This run uses the IHP SG13G2 PDK with a modified .lib file. The gates' delay, capacitance and power values were changed, so the results differ from those of the original IHP SG13G2. The other PDK files (.lef, .gds, wire RC) are unchanged.

===== src/rtl/approx_mult_sequencer.sv =====
// Sequential shift-add multiplier that borrows an external (possibly approximate)
// adder for each accumulate step. One product every N cycles, valid/ready on both sides.
`timescale 1ns/1ps
module approx_mult_sequencer #(
  parameter int unsigned N      = 4,
  parameter int unsigned MASK_W = 3
) (
  input  logic              clk,
  input  logic              rst_n,
  input  logic              in_valid,
  output logic              in_ready,
  input  logic [N-1:0]      a,
  input  logic [N-1:0]      b,
  input  logic [MASK_W-1:0] mask,
  output logic [N-1:0]      add_a,
  output logic [N-1:0]      add_b,
  output logic [MASK_W-1:0] add_mask,
  input  logic [N-1:0]      add_sum,
  input  logic              add_cout,
  output logic              out_valid,
  input  logic              out_ready,
  output logic [2*N-1:0]    product,
  output logic              busy
);

  localparam int unsigned CntW = $clog2(N) + 1;

  typedef enum logic [1:0] {StIdle, StRun, StDone} state_t;

  state_t            state_q;
  logic [N-1:0]      m_q;
  logic [N-1:0]      acc_q;
  logic [N-1:0]      q_q;
  logic [MASK_W-1:0] mask_q;
  logic [CntW-1:0]   cnt_q;
  logic              accept;

  // Handshake: a finished product must be taken before a new pair can land.
  always_comb begin
    in_ready = (state_q == StIdle) | ((state_q == StDone) & out_ready);
    accept   = in_valid & in_ready;
  end

  // Adder operands come straight from the registers so the mask is stable all of RUN.
  assign add_a    = acc_q;
  assign add_b    = m_q;
  assign add_mask = mask_q;
  assign product  = {acc_q, q_q};
  assign busy     = (state_q != StIdle);

  // Control FSM and datapath registers; out_valid is a registered output.
  always_ff @(posedge clk or negedge rst_n) begin
    if (!rst_n) begin
      state_q   <= StIdle;
      m_q       <= '0;
      acc_q     <= '0;
      q_q       <= '0;
      mask_q    <= '0;
      cnt_q     <= '0;
      out_valid <= 1'b0;
    end else if (accept) begin
      // Also covers DONE -> RUN back-to-back; out_valid drops on the same edge.
      state_q   <= StRun;
      m_q       <= a;
      acc_q     <= '0;
      q_q       <= b;
      mask_q    <= mask;
      cnt_q     <= '0;
      out_valid <= 1'b0;
    end else begin
      unique case (state_q)
        StRun: begin
          if (q_q[0]) begin
            acc_q <= {add_cout, add_sum[N-1:1]};
            q_q   <= {add_sum[0], q_q[N-1:1]};
          end else begin
            // Multiplier bit is zero: pure shift, adder result is ignored.
            acc_q <= {1'b0, acc_q[N-1:1]};
            q_q   <= {acc_q[0], q_q[N-1:1]};
          end
          cnt_q <= cnt_q + 1'b1;
          if (cnt_q == CntW'(N - 1)) begin
            state_q   <= StDone;
            out_valid <= 1'b1;
          end
        end
        StDone: begin
          if (out_ready) begin
            state_q   <= StIdle;
            out_valid <= 1'b0;
          end
        end
        default: ;
      endcase
    end
  end

endmodule


===== config.mk =====
export PLATFORM = ihp-sg13g2
export DESIGN_NAME = approx_mult_sequencer
export DESIGN_NICKNAME = d
export VERILOG_FILES = /design/src/rtl/approx_mult_sequencer.sv
export SDC_FILE = /design/constraint.sdc
export NUM_CORES = 1
export LEC_CHECK = 0
export ABC_AREA = 1
export CAP_MARGIN = 20
export CORE_AREA = 20 20 83 86
export DETAILED_ROUTE_END_ITERATION = 12
export DIE_AREA = 0 0 103 106
export DONT_BUFFER_PORTS = 1
export GPL_TIMING_DRIVEN = 0
export HOLD_SLACK_MARGIN = 0.12
export LIB_FILES = /design/modified/sg13g2_stdcell_typ_1p20V_25C.lib
export PLACE_DENSITY_LB_ADDON = 0.08
export SLEW_MARGIN = 20
export SYNTH_ARGS = -nofsm -noshare
export SYNTH_HDL_FRONTEND = slang
export SYNTH_SLANG_ARGS = --single-unit

===== constraint.sdc =====
create_clock -name clk -period 2.1 [get_ports clk]
set_clock_uncertainty 0.05 [all_clocks]
set_input_delay 0.21 -clock clk [delete_from_list [all_inputs] [get_ports clk]]
set_output_delay 0.21 -clock clk [all_outputs]
set_load 0.05 [all_outputs]

===== ihp-sg13g2_excerpts/config.mk =====
# From ihp-sg13g2/config.mk (excerpt)
# A value set with ?= is a default, which the design's own settings replace.
export DONT_USE_CELLS += \
sg13g2_lgcp_1 \
sg13g2_sighold \
sg13g2_slgcp_1 \
sg13g2_dfrbp_2
export MIN_ROUTING_LAYER    ?= Metal2
export MAX_ROUTING_LAYER    ?= Metal5

===== ihp-sg13g2_excerpts/tech.lef =====
# From ihp-sg13g2/lef/sg13g2_tech.lef (excerpt)
LAYER Metal2
  TYPE ROUTING ;
  DIRECTION VERTICAL ;
  PITCH 0.48 ;
  WIDTH 0.20 ;
END Metal2
LAYER Metal3
  TYPE ROUTING ;
  DIRECTION HORIZONTAL ;
  PITCH 0.42 ;
  WIDTH 0.20 ;
END Metal3
LAYER Metal4
  TYPE ROUTING ;
  DIRECTION VERTICAL ;
  PITCH 0.48 ;
  WIDTH 0.20 ;
END Metal4
LAYER Metal5
  TYPE ROUTING ;
  DIRECTION HORIZONTAL ;
  PITCH 0.42 ;
  WIDTH 0.20 ;
END Metal5
# From ihp-sg13g2/lef/sg13g2_stdcell.lef (excerpt)
SITE CoreSite
  CLASS CORE ;
  SIZE 0.48 BY 3.78 ;
END CoreSite

===== ihp-sg13g2_excerpts/setRC.tcl =====
# From ihp-sg13g2/setRC.tcl (excerpt)
# kohm/um and pF/um, for estimates until the routed wires are extracted.
set_layer_rc -layer Metal2 -resistance 2.53519E-03 -capacitance 1.69121E-04
set_layer_rc -layer Metal3 -resistance 1.54329E-03 -capacitance 1.82832E-04
set_layer_rc -layer Metal4 -resistance 6.31424E-04 -capacitance 1.66454E-04
set_layer_rc -layer Metal5 -resistance 6.84051E-04 -capacitance 8.57431E-05
set_wire_rc -signal -resistance 2.07259E-03 -capacitance 1.73072E-04
set_wire_rc -clock -resistance 2.48603E-03 -capacitance 1.44812E-04

===== ihp-sg13g2_excerpts/modified/cells.lib =====
/* modified .lib (not the original values) */
/* Excerpt of the modified library that the flow read. It holds, for a selection of cell families,
   the type with the most total area after synthesis (run 1). It also covers part of the worst setup
   path after synthesis (run 1). Some of that path's arcs have their delay table, with only the
   index points near the path's slews and loads. The other tables are samples, cut to their first
   index points. Other cells, attributes and tables are omitted. */
/* /design/modified/sg13g2_stdcell_typ_1p20V_25C.lib (modified) */
library (sg13g2_stdcell_typ_1p20V_25C) {
  delay_model : table_lookup;
  capacitive_load_unit (1,pf);
  leakage_power_unit : "1pW";
  time_unit : "1ns";
  voltage_unit : "1V";
  input_threshold_pct_fall : 50;
  input_threshold_pct_rise : 50;
  nom_voltage : 1.2;
  output_threshold_pct_fall : 50;
  output_threshold_pct_rise : 50;
  slew_lower_threshold_pct_fall : 20;
  slew_lower_threshold_pct_rise : 20;
  slew_upper_threshold_pct_fall : 80;
  slew_upper_threshold_pct_rise : 80;
  power_lut_template (POWER_7x7ds1) {
    variable_1 : input_transition_time;
    variable_2 : total_output_net_capacitance;
  }
  lu_table_template (TIMING_DELAY_7x7ds1) {
    variable_1 : input_net_transition;
    variable_2 : total_output_net_capacitance;
  }
  power_lut_template (passive_POWER_7x1ds1) {
    variable_1 : input_transition_time;
  }
  cell (sg13g2_a21oi_1) {
    area : 9.072;
    cell_leakage_power : 54.949;
    pin (Y) {
      direction : "output";
      function : "!((A1*A2)+B1)";
      timing () {
        related_pin : "A2";
        timing_sense : negative_unate;
        timing_type : combinational;
        cell_rise (TIMING_DELAY_7x7ds1) {
          index_1 ("0.174, 0.3294");
          index_2 ("0.039, 0.0648");
          values ( \
            "0.32867, 0.473713", \
            "0.382011, 0.529906" \
          );
        }
      }
    }
    pin (A1) {
      direction : "input";
      capacitance : 0.00298378;
    }
    pin (A2) {
      direction : "input";
      capacitance : 0.003019;
    }
    pin (B1) {
      direction : "input";
      capacitance : 0.00284951;
    }
  }
  cell (sg13g2_buf_1) {
    area : 7.2576;
    cell_leakage_power : 76.1187;
    pin (X) {
      direction : "output";
      function : "A";
      timing () {
        related_pin : "A";
        timing_sense : positive_unate;
        timing_type : combinational;
        cell_rise (TIMING_DELAY_7x7ds1) {
          index_1 ("0.0186, 0.0966, 0.174");
          index_2 ("0.001, 0.0234");
          values ( \
            "0.056162, 0.130306", \
            "0.093761, 0.168628", \
            "0.11728, 0.19298" \
          );
        }
      }
    }
    pin (A) {
      direction : "input";
      capacitance : 0.00235393;
    }
  }
  cell (sg13g2_dfrbpq_1) {
    area : 48.9888;
    cell_leakage_power : 347.151;
    pin (Q) {
      direction : "output";
      function : "IQ";
      timing () {
        related_pin : "CLK";
        timing_sense : non_unate;
        timing_type : rising_edge;
        cell_fall (TIMING_DELAY_7x7ds1) {
          index_1 ("0.0186, 0.0966");
          index_2 ("0.0234, 0.039, 0.0648");
          values ( \
            "0.246759, 0.287603, 0.355014", \
            "0.291287, 0.332292, 0.399667" \
          );
        }
      }
    }
    pin (CLK) {
      direction : "input";
      capacitance : 0.00224344;
      internal_power () {
        rise_power (passive_POWER_7x1ds1) {
          index_1 ("0.0186, 0.0966, 0.174");
          values ( \
            "0.0146922, 0.0141785, 0.0142136" \
          );
        }
      }
    }
    pin (D) {
      direction : "input";
      capacitance : 0.00114989;
    }
    pin (RESET_B) {
      direction : "input";
      capacitance : 0.00412019;
    }
    ff (IQ,IQN) {
      clear : "RESET_B'";
      clocked_on : "CLK";
      next_state : "D";
    }
  }
  cell (sg13g2_inv_1) {
    area : 5.4432;
    cell_leakage_power : 28.3514;
    pin (Y) {
      direction : "output";
      function : "!(A)";
      timing () {
        related_pin : "A";
        timing_sense : negative_unate;
        timing_type : combinational;
        cell_rise (TIMING_DELAY_7x7ds1) {
          index_1 ("0.0186, 0.0966");
          index_2 ("0.001, 0.0234");
          values ( \
            "0.0197421, 0.081501", \
            "0.0382401, 0.122284" \
          );
        }
      }
      internal_power () {
        related_pin : "A";
        rise_power (POWER_7x7ds1) {
          index_1 ("0.0186, 0.0966");
          index_2 ("0.001, 0.0234");
          values ( \
            "0.00119951, 0.0015425", \
            "0.00119916, 0.00135157" \
          );
        }
      }
    }
    pin (A) {
      direction : "input";
      capacitance : 0.00272408;
    }
  }
  cell (sg13g2_nand2_1) {
    area : 7.2576;
    cell_leakage_power : 79.6207;
    pin (Y) {
      direction : "output";
      function : "!(A*B)";
      timing () {
        related_pin : "A";
        timing_sense : negative_unate;
        timing_type : combinational;
        cell_fall (TIMING_DELAY_7x7ds1) {
          index_1 ("0.3294, 0.6408");
          index_2 ("0.001, 0.0234, 0.039");
          values ( \
            "0.0775006, 0.239154, 0.314426", \
            "0.100661, 0.315944, 0.411985" \
          );
        }
      }
      internal_power () {
        related_pin : "B";
        rise_power (POWER_7x7ds1) {
          index_1 ("0.0186, 0.0966, 0.174");
          index_2 ("0.001, 0.0234");
          values ( \
            "0.00157288, 0.00169185", \
            "0.00144987, 0.00158208", \
            "0.00154368, 0.00153236" \
          );
        }
      }
    }
    pin (A) {
      direction : "input";
      capacitance : 0.00230874;
    }
    pin (B) {
      direction : "input";
      capacitance : 0.0023825;
    }
  }
  cell (sg13g2_nor2_1) {
    area : 7.2576;
    cell_leakage_power : 38.1448;
    pin (Y) {
      direction : "output";
      function : "!(A+B)";
      timing () {
        related_pin : "A";
        timing_sense : negative_unate;
        timing_type : combinational;
        cell_rise (TIMING_DELAY_7x7ds1) {
          index_1 ("0.0186, 0.0966");
          index_2 ("0.001, 0.0234, 0.039");
          values ( \
            "0.0545323, 0.224792, 0.341505", \
            "0.0852938, 0.265252, 0.382357" \
          );
        }
      }
    }
    pin (A) {
      direction : "input";
      capacitance : 0.00261498;
    }
    pin (B) {
      direction : "input";
      capacitance : 0.00251039;
    }
  }
  cell (sg13g2_o21ai_1) {
    area : 9.072;
    cell_leakage_power : 112.71;
    pin (Y) {
      direction : "output";
      function : "!((A1+A2)*B1)";
      timing () {
        related_pin : "A1";
        timing_sense : negative_unate;
        timing_type : combinational;
        cell_rise (TIMING_DELAY_7x7ds1) {
          index_1 ("0.0186, 0.0966, 0.174");
          index_2 ("0.001, 0.0234");
          values ( \
            "0.0955833, 0.319787", \
            "0.136348, 0.366126", \
            "0.162854, 0.405784" \
          );
        }
      }
    }
    pin (A1) {
      direction : "input";
      capacitance : 0.00269724;
    }
    pin (A2) {
      direction : "input";
      capacitance : 0.00267248;
    }
    pin (B1) {
      direction : "input";
      capacitance : 0.0025677;
    }
  }
  cell (sg13g2_xor2_1) {
    area : 14.5152;
    cell_leakage_power : 112.738;
    pin (X) {
      direction : "output";
      function : "(A^B)";
      timing () {
        related_pin : "A";
        timing_sense : non_unate;
        timing_type : combinational;
        cell_rise (TIMING_DELAY_7x7ds1) {
          index_1 ("0.0186, 0.0966");
          index_2 ("0.001, 0.0234, 0.039");
          values ( \
            "0.0593135, 0.192574, 0.283843", \
            "0.088213, 0.226005, 0.317571" \
          );
        }
      }
    }
    pin (A) {
      direction : "input";
      capacitance : 0.00430895;
    }
    pin (B) {
      direction : "input";
      capacitance : 0.00385171;
    }
  }
}

# results with the modified .lib
### Yosys cells after proc, flatten, opt, wreduce, memory -nomap -nowiden

Index checks and enable logic that the tools add are counted.

| operators by class | value |
|---|---|
| bitwise logic cells | 3 |
| reductions and logical operators | 5 |
| muxes and demuxes | 16 |
| equality and inequality tests | 5 |
| add/subtract/negate cells | 1 |

Operator list:

| kind | count |
|---|---|
| 4-bit two-way mux | 6 |
| 2-bit two-way mux | 3 |
| 3-bit two-way mux | 2 |
| 3-bit inequality test, second input constant | 2 |
| 2-bit one-hot mux with 2 select lines | 1 |
| 2-bit nonzero test | 2 |
| 3-bit by 1-bit adder with 3-bit output, second input constant | 1 |
| 3-bit by 2-bit equality test with 1-bit output, second input constant | 1 |
| 1-bit two-way mux | 3 |
| 3-bit AND reduction | 1 |
| 3-bit nonzero test | 1 |
| 1-bit AND | 2 |
| 2-bit by 1-bit equality test with 1-bit output, second input constant | 1 |
| 2-bit equality test, second input constant | 1 |
| 2-bit zero test | 1 |
| 1-bit one-hot mux with 2 select lines | 1 |
| 1-bit OR | 1 |

| storage, ports and cells | value |
|---|---|
| logic and storage cells | 37 |
| input port bits | 20 |
| bits in registers | 21 |
| output and inout port bits | 22 |

### Depth between registers and ports, before layout

Gate-level depths: netlist (run 1).

| depth | value |
|---|---|
| depth after elaboration | 6 |
| mapped depth | 7 |
| mapped depth without buffers | 7 |

### Worst setup path after synthesis (run 1)

Ideal clock, no wire load.

| timing path | value |
|---|---|
| path type | register to register |
| start point | register state_q[1] |
| end point | register state_q[1] |
| buffers on the path | 0 |
| setup time | 0.145 ns |
| clock period less this slack | 1.114 ns |
| setup slack | 0.986 ns |
| data arrival time | 0.919 ns |
| required time | 1.905 ns |
| cell stages (with the launch flop) | 5 |
| cells stage by stage | dfrbpq_1 a21oi_1 nand2_1 inv_1 a21oi_1 |

| between the ends | value |
|---|---|
| cells in the longest elaborated chain, start to end | 6 |
| elaborated cells on any way between the ends | 12 |
| classes of those cells | 4 x eq/ne; 2 x mux; 3 x bitwise; 3 x reduce/logical |

RTL lines:

| element | RTL line | source |
|---|---|---|
| start, declared | 30 | `state_t state_q;` |
| start signal, assigned | 54 | `state_q <= StIdle;` |
| start signal, assigned | 63 | `state_q <= StRun;` |
| start signal, assigned | 83 | `state_q <= StDone;` |
| 2-bit equality test | 40 | `in_ready = (state_q == StIdle) \| ((state_q == StDone) & out_ready);` |
| 1-bit AND | 40 |  |
| 1-bit OR (*) | 40 |  |
| net in_ready | 11 | `output logic in_ready,` |
| 1-bit AND (*) | 41 | `accept = in_valid & in_ready;` |
| 3-bit inequality test (no source line) / 3-bit nonzero test (equally long branches) | - |  |
| 3-bit AND reduction (no source line) | - |  |

The timed path passes the listed nets; every way through them passes the cells marked *.
A chain may end at the register's enable or synchronous reset.

### Worst setup path after layout (run 1)

| timing path | value |
|---|---|
| start point | register state_q[1] |
| end point | register mask_q[0] (netlist: add_mask[0]) |

| between the ends | value |
|---|---|
| cells in the longest elaborated chain, start to end | 4 |
| elaborated cells on any way between the ends | 5 |
| classes of those cells | 1 x eq/ne; 3 x bitwise; 1 x reduce/logical |

RTL lines:

| element | RTL line | source |
|---|---|---|
| 2-bit equality test | 40 |  |
| 1-bit AND | 40 |  |
| 1-bit OR (*) | 40 |  |
| 1-bit AND (*) | 41 |  |
| end signal, assigned | 67 | `mask_q <= mask;` |
| end, declared | 34 | `logic [MASK_W-1:0] mask_q;` |

Every way passes the cells marked *; elsewhere a longest branch is shown, timed or not.

### The excerpt's cells in the synthesized netlist (run 1)

Cells by type:

| library cell | count | total area (sq um) |
|---|---|---|
| dfrbpq_1 | 20 | 979.8 |
| nand2_1 | 37 | 268.5 |
| inv_1 | 14 | 76.2 |
| o21ai_1 | 8 | 72.6 |
| a21oi_1 | 6 | 54.4 |
| buf_1 | 4 | 29.0 |
| xor2_1 | 1 | 14.5 |
| nor2_1 | 1 | 7.3 |
| types not in the excerpt (7) | 27 | 263.1 |
| total | 118 | 1,765.4 |

### Cell delays on the worst setup path before layout (run 1)

Ideal clock, no wire load.

| start of the path | value |
|---|---|
| path type | register to register |
| launch clock arrival | 0.0000 ns |

Arcs:

| library cell | arc | edge in and out | input transition (ns) | fanout | load capacitance (pF) | cell delay (ns) | arrival at the output (ns) |
|---|---|---|---|---|---|---|---|
| dfrbpq_1 | CLK to Q | rise to fall | 0.0000 | 4 | 0.0600 | 0.3319 | 0.3319 |
| a21oi_1 | A2 to Y | fall to rise | 0.2216 | 2 | 0.0523 | 0.4205 | 0.7524 |
| nand2_1 | A to Y | rise to fall | 0.4436 | 1 | 0.0027 | 0.0996 | 0.8519 |
| inv_1 | A to Y | fall to rise | 0.0821 | 1 | 0.0029 | 0.0416 | 0.8935 |
| a21oi_1 | B1 to Y | rise to fall | 0.0320 | 1 | 0.0012 | 0.0256 | 0.9192 |

| at the end point | value |
|---|---|
| data arrival time | 0.9192 ns |
| required time | 1.9051 ns |
| setup slack | 0.9860 ns |

# results with the modified .lib
==> metrics.md, run 1 <==
| Metric | Value |
|---|---|
| Top-area cell type share of the netlist area | `0.555` |
| Max-slew headroom | `0.813` |
| R2r setup slk | `roughly 0.78 ns` |
| CTS tree | `built` |
| Total CTS buffers | `5` |
| Clock power share | `0.061` |
| Max-fanout violation count | `0` |
| Drt pass-1 iters | `4` |
| WL final | `~3600 microns` |
| Critical path's slowest cell | `dfrbpq_1` |
| CORE AREA | `about 3800 sq um` |
| Most frequent cells in the layout | `nand2_1, dfrbpq_1, dlygate4sd3_1, inv_1, buf_1` |
| Crit. End Element | `flop` |
| Maxcap violations | `0` |
| RSZ-0062 raised after global routing | `false` |
| ANT cells | `0` |
| Synthesized Nets | `approximately 140` |
| Number of vias per cell | `approximately 5.5` |
| Post-CTS resize count | `0` |
| Crit path kind | `reg -> reg` |
| Metal2 WL | `1980 microns` |
| CTS H-tree lvls | `2` |
| Synth warn | `1` |
| Mapped Cells | `between 100 and 150` |
| Crit path largest cell delay | `0.38 ns` |
| Initial antenna violation count | `0` |
| Setup TNS | `0 ns` |
| Mean area per synthesized cell | `~15 sq um` |
| Fmax | `760 MHz` |
| #FFs+latches synth | `20` |
| CTS Root Cell | `buf_2` |
| Worst-skew pair later-pin latency | `between 0.2 and 0.25 ns` |
| Hold Path Stages | `3` |
| Standard-cell row count | `16` |
| # port buffers | `0` |
| Pins Over Slew Limit | `0` |
| Final Cycle Share | `0.626` |
| Metal3 WL | `~1600 microns` |
| Total grt overflow | `0` |
| First-pass GRT wire length | `about 5400 microns` |
| Leak pwr | `66.0 nW` |
| Clock period minus worst slack | `1.32 ns` |
| Sequential share of power | `0.727` |
| Least-Margin Pin Slew | `around 0.47 ns` |
| Critical Path RT | `2.10 ns` |
| Post-synthesis sequential area ratio | `0.555` |
| DR iter-0 viols | `42` |
| Min-delay worst type | `in -> reg` |
| Initial Utilization | `0.468` |
| Metal4 WL | `around 3 microns` |
| Num tapcells | `0` |
| GRT Util Overall | `0.0475` |
| Vias | `roughly 790` |
| Area delta synth->final | `19.8%` |
| Largest net degree at the start of global routing | `21` |
| Number of distinct library cells after synthesis | `15` |
| Layout cell share with drive strength beyond 1 | `0.0828` |
| DR WL/cell | `around 24 microns` |
| Die Wd | `103 microns` |
| Most common cell after layout, fill and taps aside | `nand2_1` |
| R2R Path Start | `state_q[1]` |
| Final Hold Vio Count | `0` |
| Routability cong. | `a little over 0.5` |
| P_int | `about 0.0012 W` |
| Pwr Density | `between 800 and 900 nW/um^2` |
| Outcome | `finished, final reports clean` |
| Longest Clk Path Bufs | `2` |
| Startpoint types | `flop` |
| Die height | `roughly 110 microns` |
| Ports | `42` |
| Clock Sinks | `20` |
| Number of global-route vias before repair | `about 800` |
| Pwr Total | `0.00183 W` |
| Synthesized area | `approximately 1800 sq um` |
| Worst hold path startpoint | `in_valid` |
| Logic pwr share | `0.212` |
| Total die area | `roughly 11000 sq um` |
| Setup-failing EPs final | `0` |
| FF-to-FF End | `add_mask[0]` |
| Post-CTS setup buffers | `0` |
| Worst endpoint data arrival time | `1.31 ns` |
| Routed Antenna Nets | `0` |
| Worst Reg2Reg Path Length in Cells | `5` |
| Synth area leaders | `dfrbpq_1, nand2_1, nand3_1, inv_1, nand2b_1` |
| Drt drc | `0` |
| Number of fill cells | `approximately 220` |
| Final net count | `about 170` |
| Crit-path cells | `nand2_2 -> nand3_1 -> buf_4 -> buf_1 -> o21ai_1` |
| Clock transition at path regs | `roughly 0.060 ns` |
| Sw frac | `0.348` |
| HPWL Detailed | `~2700 microns` |
| Post-synth top area cell | `dfrbpq_1` |
| Worst Hold Slack | `0.124 ns` |
| Psw | `0.000635 W` |
| Maximum vdd drop | `4.35 mV` |
| Worst-path fanout max | `8` |
| Worst Hold Path EP | `state_q[1]` |
-- routing by layer --
layer / share of wire / up-vias / GRT usage
Metal1: - / 441 / -
Metal3: 0.44 / 2 / 0.0731
Metal4: 0.00084 / 0 / 0
Metal2: 0.56 / 350 / 0.125
Metal5: 0 / - / 0
-- cells by family after synthesis --
family                 count (synthesis)  share of synthesized area
AND/OR/NAND/NOR                       60                      0.274
XOR/XNOR                               1                    0.00822
flip-flops                            20                      0.555
AO/OA/AOI/OAI                         14                     0.0719
buffers and inverters                 23                     0.0904
-- power groups by stage --
stage | clock [W] | combinational [W] | sequential, W
6_report | 0.000111 | 0.000387 | 0.00133
5_1_grt | 0.000128 | 0.000446 | 0.00135
4_1_cts | 0.000116 | 0.000394 | 0.00134
3_5_place_dp | 0 | 0.000368 | 0.00135
3_3_place_gp | 0 | 0.000351 | 0.00135
2_1_floorplan | 0 | 0.000299 | 0.00131
-- flip-flops by register name, indices dropped and copies added (netlist names) --
register	cells
add_mask	3
add_a	4
q_q	4
add_b	4
state_q	2
cnt_q	3
-- final cells by class --
cell class                      instances  area, sq um  area share
Timing Repair Buffer                   22          305       0.144
Clock buffer                            5         45.4      0.0214
Sequential cell                        20          980       0.463
Inverter                               17          102      0.0480
Multi-Input combinational cell         75          626       0.296
Buffer                                  6         58.1      0.0274
-- worst max-delay path: cells and delay by family (launching register included) --
kind                   cells  cell delay, ns
DFF                        1            0.38
buffers and inverters      2            0.31
and+or+nand+nor            2            0.24
AOI/OAI and AO/OA          1            0.16
-- cells in the mapped netlist (all sizes together) --
| cell | instances |
|---|---|
| nand4 | 3 |
| nand2b | 8 |
| buf | 6 |
| xor2 | 1 |
| a21oi | 6 |
| o21ai | 8 |
| nand3 | 9 |
| inv | 17 |
| nor2 | 1 |
| nand2 | 39 |
| dfrbpq | 20 |
-- worst max-delay path by stage --
| stage | to | cells past startpoint | slack [ns] | from |
|---|---|---|---|---|
| 2_1_floorplan | state_q[1] | 4 | 0.99 | state_q[1] |
| 6_report | add_mask[0] | 5 | 0.78 | state_q[1] |
| 3_3_place_gp | state_q[1] | 4 | 0.92 | state_q[1] |
| 4_1_cts | add_mask[1] | 5 | 0.76 | state_q[1] |
| 3_5_place_dp | add_mask[1] | 5 | 0.79 | state_q[1] |
| 5_1_grt | add_mask[0] | 5 | 0.66 | state_q[1] |
-- stage by stage --
step                      utilization  cells  instance area, sq um  setup slack, ns
after global placement          0.468    118                  1770            0.916
after detailed placement        0.474    121                  1790            0.793
after CTS                       0.555    142                  2090            0.762
final                           0.561    145                  2120            0.785
after global routing            0.561    145                  2120            0.657
after floorplan                     -    118                  1770            0.986
-- what timing repair did --
action / 4_1_cts / 5_1_grt
hold endpoints to repair: 33 / 0
setup endpoints to repair: 0 / 0
hold buffers: 16 / 0
No activity file was read; power rests on OpenSTA's default activity.
==> run 2: changes to the inputs <==
--- a/config.mk
+++ b/config.mk
@@ -5,7 +5,7 @@
 export SDC_FILE = /design/constraint.sdc
 export NUM_CORES = 1
 export LEC_CHECK = 0
-export ABC_AREA = 1
+export ABC_AREA = 0
 export CAP_MARGIN = 20
 export CORE_AREA = 20 20 83 86
 export DETAILED_ROUTE_END_ITERATION = 12
==> constraint.sdc (replaced) <==
create_clock -name clk -period 1.21 [get_ports clk]
set_clock_uncertainty 0.05 [all_clocks]
set_input_delay 0.121 -clock clk [delete_from_list [all_inputs] [get_ports clk]]
set_output_delay 0.121 -clock clk [all_outputs]
set_load 0.05 [all_outputs]
# results with the modified .lib
==> metrics.md, run 2 <==
| Metric | Value |
|---|---|
| RSZ-0062 raised after global routing | `true` |
| Vias | `712 (-10%)` |
| Crit path largest cell delay | `0.37 ns (about the same)` |
| Die height | `106 microns (unchanged)` |
| Mean area per synthesized cell | `20.3 sq um (+36%)` |
| Fmax | `783 MHz (+3.0%)` |
| Metal3 WL | `1600 microns (+1.9%)` |
| Pwr Density | `1590 nW/um^2 (+84%)` |
| Final Cycle Share | `1.06 (+0.429)` |
| CORE AREA | `3770 sq um (unchanged)` |
| Cell mode on critical path | `mux2_1` |
| Clock transition at path regs | `0.06 ns (about the same)` |
| Critical path's slowest cell | `dfrbpq_2` |
| Number of distinct library cells after synthesis | `23 (+8)` |
| Total CTS buffers | `5 (unchanged)` |
| Final Util | `0.591 (+0.0308)` |
| CTS Root Cell | `buf_2` |
| Placed Cells | `90 (-26%)` |
| Post-synth top area cell | `dfrbpq_1` |
| Layout cell share with drive strength beyond 1 | `0.197 (+0.114)` |
| Initial Utilization | `0.469 (+0.000962)` |
| Synth area leaders | `dfrbpq_1, mux2_1, nand2_1, o21ai_1, buf_8` |
| Worst Hold Slack | `0.135 ns (+0.0108 ns)` |
| Max-fanout violation count | `0 (unchanged)` |
| Post-synthesis sequential area ratio | `0.554 (-0.00113)` |
| Clock power share | `0.062 (about the same)` |
| Logic pwr share | `0.268 (+0.056)` |
| First-pass GRT wire length | `5400 microns (-0.26%)` |
| CTS H-tree lvls | `2 (unchanged)` |
| P_int | `0.00239 W (+100%)` |
| Post-synth top flop | `dfrbpq_1` |
| Synth warn | `1 (unchanged)` |
| Drt pass-1 iters | `4 (unchanged)` |
| Leak pwr | `62.7 nW (-5.0%)` |
| Worst endpoint data arrival time | `1.31 ns (about the same)` |
| Routability cong. | `0.504 (-2.2%)` |
| Initial antenna violation count | `0 (unchanged)` |
| Most frequent cells after synthesis | `dfrbpq_1, mux2_1, nand2_1` |
| Grt Metal4 use | `0 (unchanged)` |
| Largest net degree at the start of global routing | `21 (unchanged)` |
| Crit. End Element | `flop` |
| Pins Over Slew Limit | `0 (unchanged)` |
| Ports | `42 (unchanged)` |
| Standard-cell row count | `16 (unchanged)` |
| Least-Margin Pin Slew | `0.320 ns (-0.149 ns)` |
| Longest Clk Path Bufs | `2 (unchanged)` |
| Worst Setup Slack, final | `-0.0671 ns (-0.852 ns)` |
| Failing checks | `setup timing` |
| Num tapcells | `0 (unchanged)` |
| Die Wd | `103 microns (unchanged)` |
| Routed Antenna Nets | `0 (unchanged)` |
| Final net count | `142 (-15%)` |
| Maxcap violations | `0 (unchanged)` |
| Synthesized Nets | `107 (-22%)` |
| Worst-skew pair later-pin latency | `0.21 ns (about the same)` |
| Maximum vdd drop | `10.0 mV (+130%)` |
| Psw | `0.00115 W (+81%)` |
| DR WL/cell | `30.9 microns (+26%)` |
| Most frequent cell after synthesis | `dfrbpq_1` |
| Top-area cell type share of the netlist area | `0.554 (-0.00113)` |
| Sw frac | `0.326 (-0.0221)` |
| Metal2 Usage GRT | `0.131 (+0.00598)` |
| Non-Filler Instances | `122 (-16%)` |
| Pwr Total | `0.00354 W (+94%)` |
| Clock period minus worst slack | `1.28 ns (-0.0381 ns)` |
| Clock Sinks | `20 (unchanged)` |
| Total grt overflow | `0 (unchanged)` |
| Startpoint types | `flop` |
| Sequential share of power | `0.670 (-0.057)` |
| Number of global-route vias before repair | `749 (-7.3%)` |
| Min-delay worst type | `in -> reg` |
| Setup-failing EPs final | `1 (+1)` |
| Area delta synth->final | `26.2%` |
| Total die area | `10900 sq um (unchanged)` |
| Delay-heaviest family, CP | `multiplexers` |
| Setup WS pre-CTS | `-0.348 ns (-1.14 ns)` |
| HPWL Detailed | `2610 microns (-2.2%)` |
| Grt Metal3 use | `0.0741 (+0.000987)` |
| Most frequent cells in the layout | `buf_1, dfrbpq_1, mux2_1, dlygate4sd3_1` |
| Metal2 WL | `2110 microns (+6.7%)` |
| CTS tree | `built` |
| Metal4 WL | `57 microns (+1800%)` |
| Crit-path cells | `mux2_1 -> mux2_1 -> mux2_1` |
| Worst-path fanout max | `7 (-1)` |
| CP Buf/Inv Count | `0 (-2)` |
| #FFs+latches synth | `20 (unchanged)` |
| # port buffers | `0 (unchanged)` |
| Final Hold Vio Count | `0 (unchanged)` |
| Mapped Cells | `87 (-26%)` |
| ANT cells | `0 (unchanged)` |
| Max-slew headroom | `0.872 (+0.0595)` |
| Crit path kind | `reg -> reg` |
| GRT Util Overall | `0.0490 (+0.00154)` |
| DR iter-0 viols | `38 (-9.5%)` |
| Synthesized area | `1770 sq um (+0.21%)` |
| Drt drc | `0 (unchanged)` |
| Critical Path RT | `1.24 ns (-0.86 ns)` |
| WL final | `3770 microns (+6.1%)` |
| Number of vias per cell | `5.84 (+6.7%)` |
| Outcome | `complete, but fails checks` |
| Top Usage Layer GRT | `Metal2` |
==> run 2: area by class of cell <==
class,instances,area [sq um]
sequential,20,985
fill,201,1540
clock buffer,7,59.9
multi-input combinational,56,702
buffer,4,29.0
inverter,4,21.8
timing repair buffer,31,434
==> run 2: cells by family after synthesis <==
family	after synthesis	synth area share
simple gates	28	0.149
flops	20	0.554
mux	16	0.164
compound gates	11	0.0656
buf+inv	11	0.0595
xor+xnor	1	0.00821
==> run 2: power by group through the flow <==
stage	combinational (W)	sequential, W	clock [W]
finish	0.000949	0.00237	0.000218
global route	0.00104	0.00241	0.000254
CTS	0.000923	0.00238	0.000229
detailed placement	0.000809	0.00241	0
global placement	0.000789	0.00241	0
floorplan	0.000704	0.00233	0
==> run 2: worst min-delay path, stage by stage <==
cell	delay, ns
mux2_1	0.11
nand2_1	0.05
o21ai_1	0.05
==> run 2: timing repair <==
| action | 4_1_cts | 5_1_grt |
|---|---|---|
| setup endpoints to repair | 20 | 20 |
| pin swaps | 2 | 3 |
| resized for setup | 16 | 5 |
| hold buffers | 11 | 1 |
| setup buffers | 13 | 2 |
| endpoints found under the hold margin | 30 | 1 |
==> run 2: worst paths after layout <==
kind                             from  endpoint  slack [ns]  depth (start not counted)
setup / recovery               q_q[0]    q_q[3]       -0.07                          3
hold / removal             add_sum[2]  add_a[1]        0.13                          3
setup reg to reg               q_q[0]    q_q[3]       -0.07                          3
hold reg to reg              cnt_q[2]  cnt_q[2]        0.32                          1
max in group asynchronous       rst_n  add_a[2]        0.20                          3
min in group asynchronous       rst_n    q_q[2]        0.58                          2
==> run 2: per-stage QoR <==
stage	setup TNS, ns	area [sq um]
2_1_floorplan	0	1770
3_3_place_gp	-0.0558	1770
3_5_place_dp	-3.18	1790
4_1_cts	-0.323	2150
5_1_grt	-0.245	2230
6_report	-0.0671	2230
==> run 2: per-layer routing <==
layer | part of all wire | up-vias
Metal1 | - | 385
Metal2 | 0.56 | 317
Metal3 | 0.42 | 10
Metal4 | 0.015 | 0
Metal5 | 0 | -
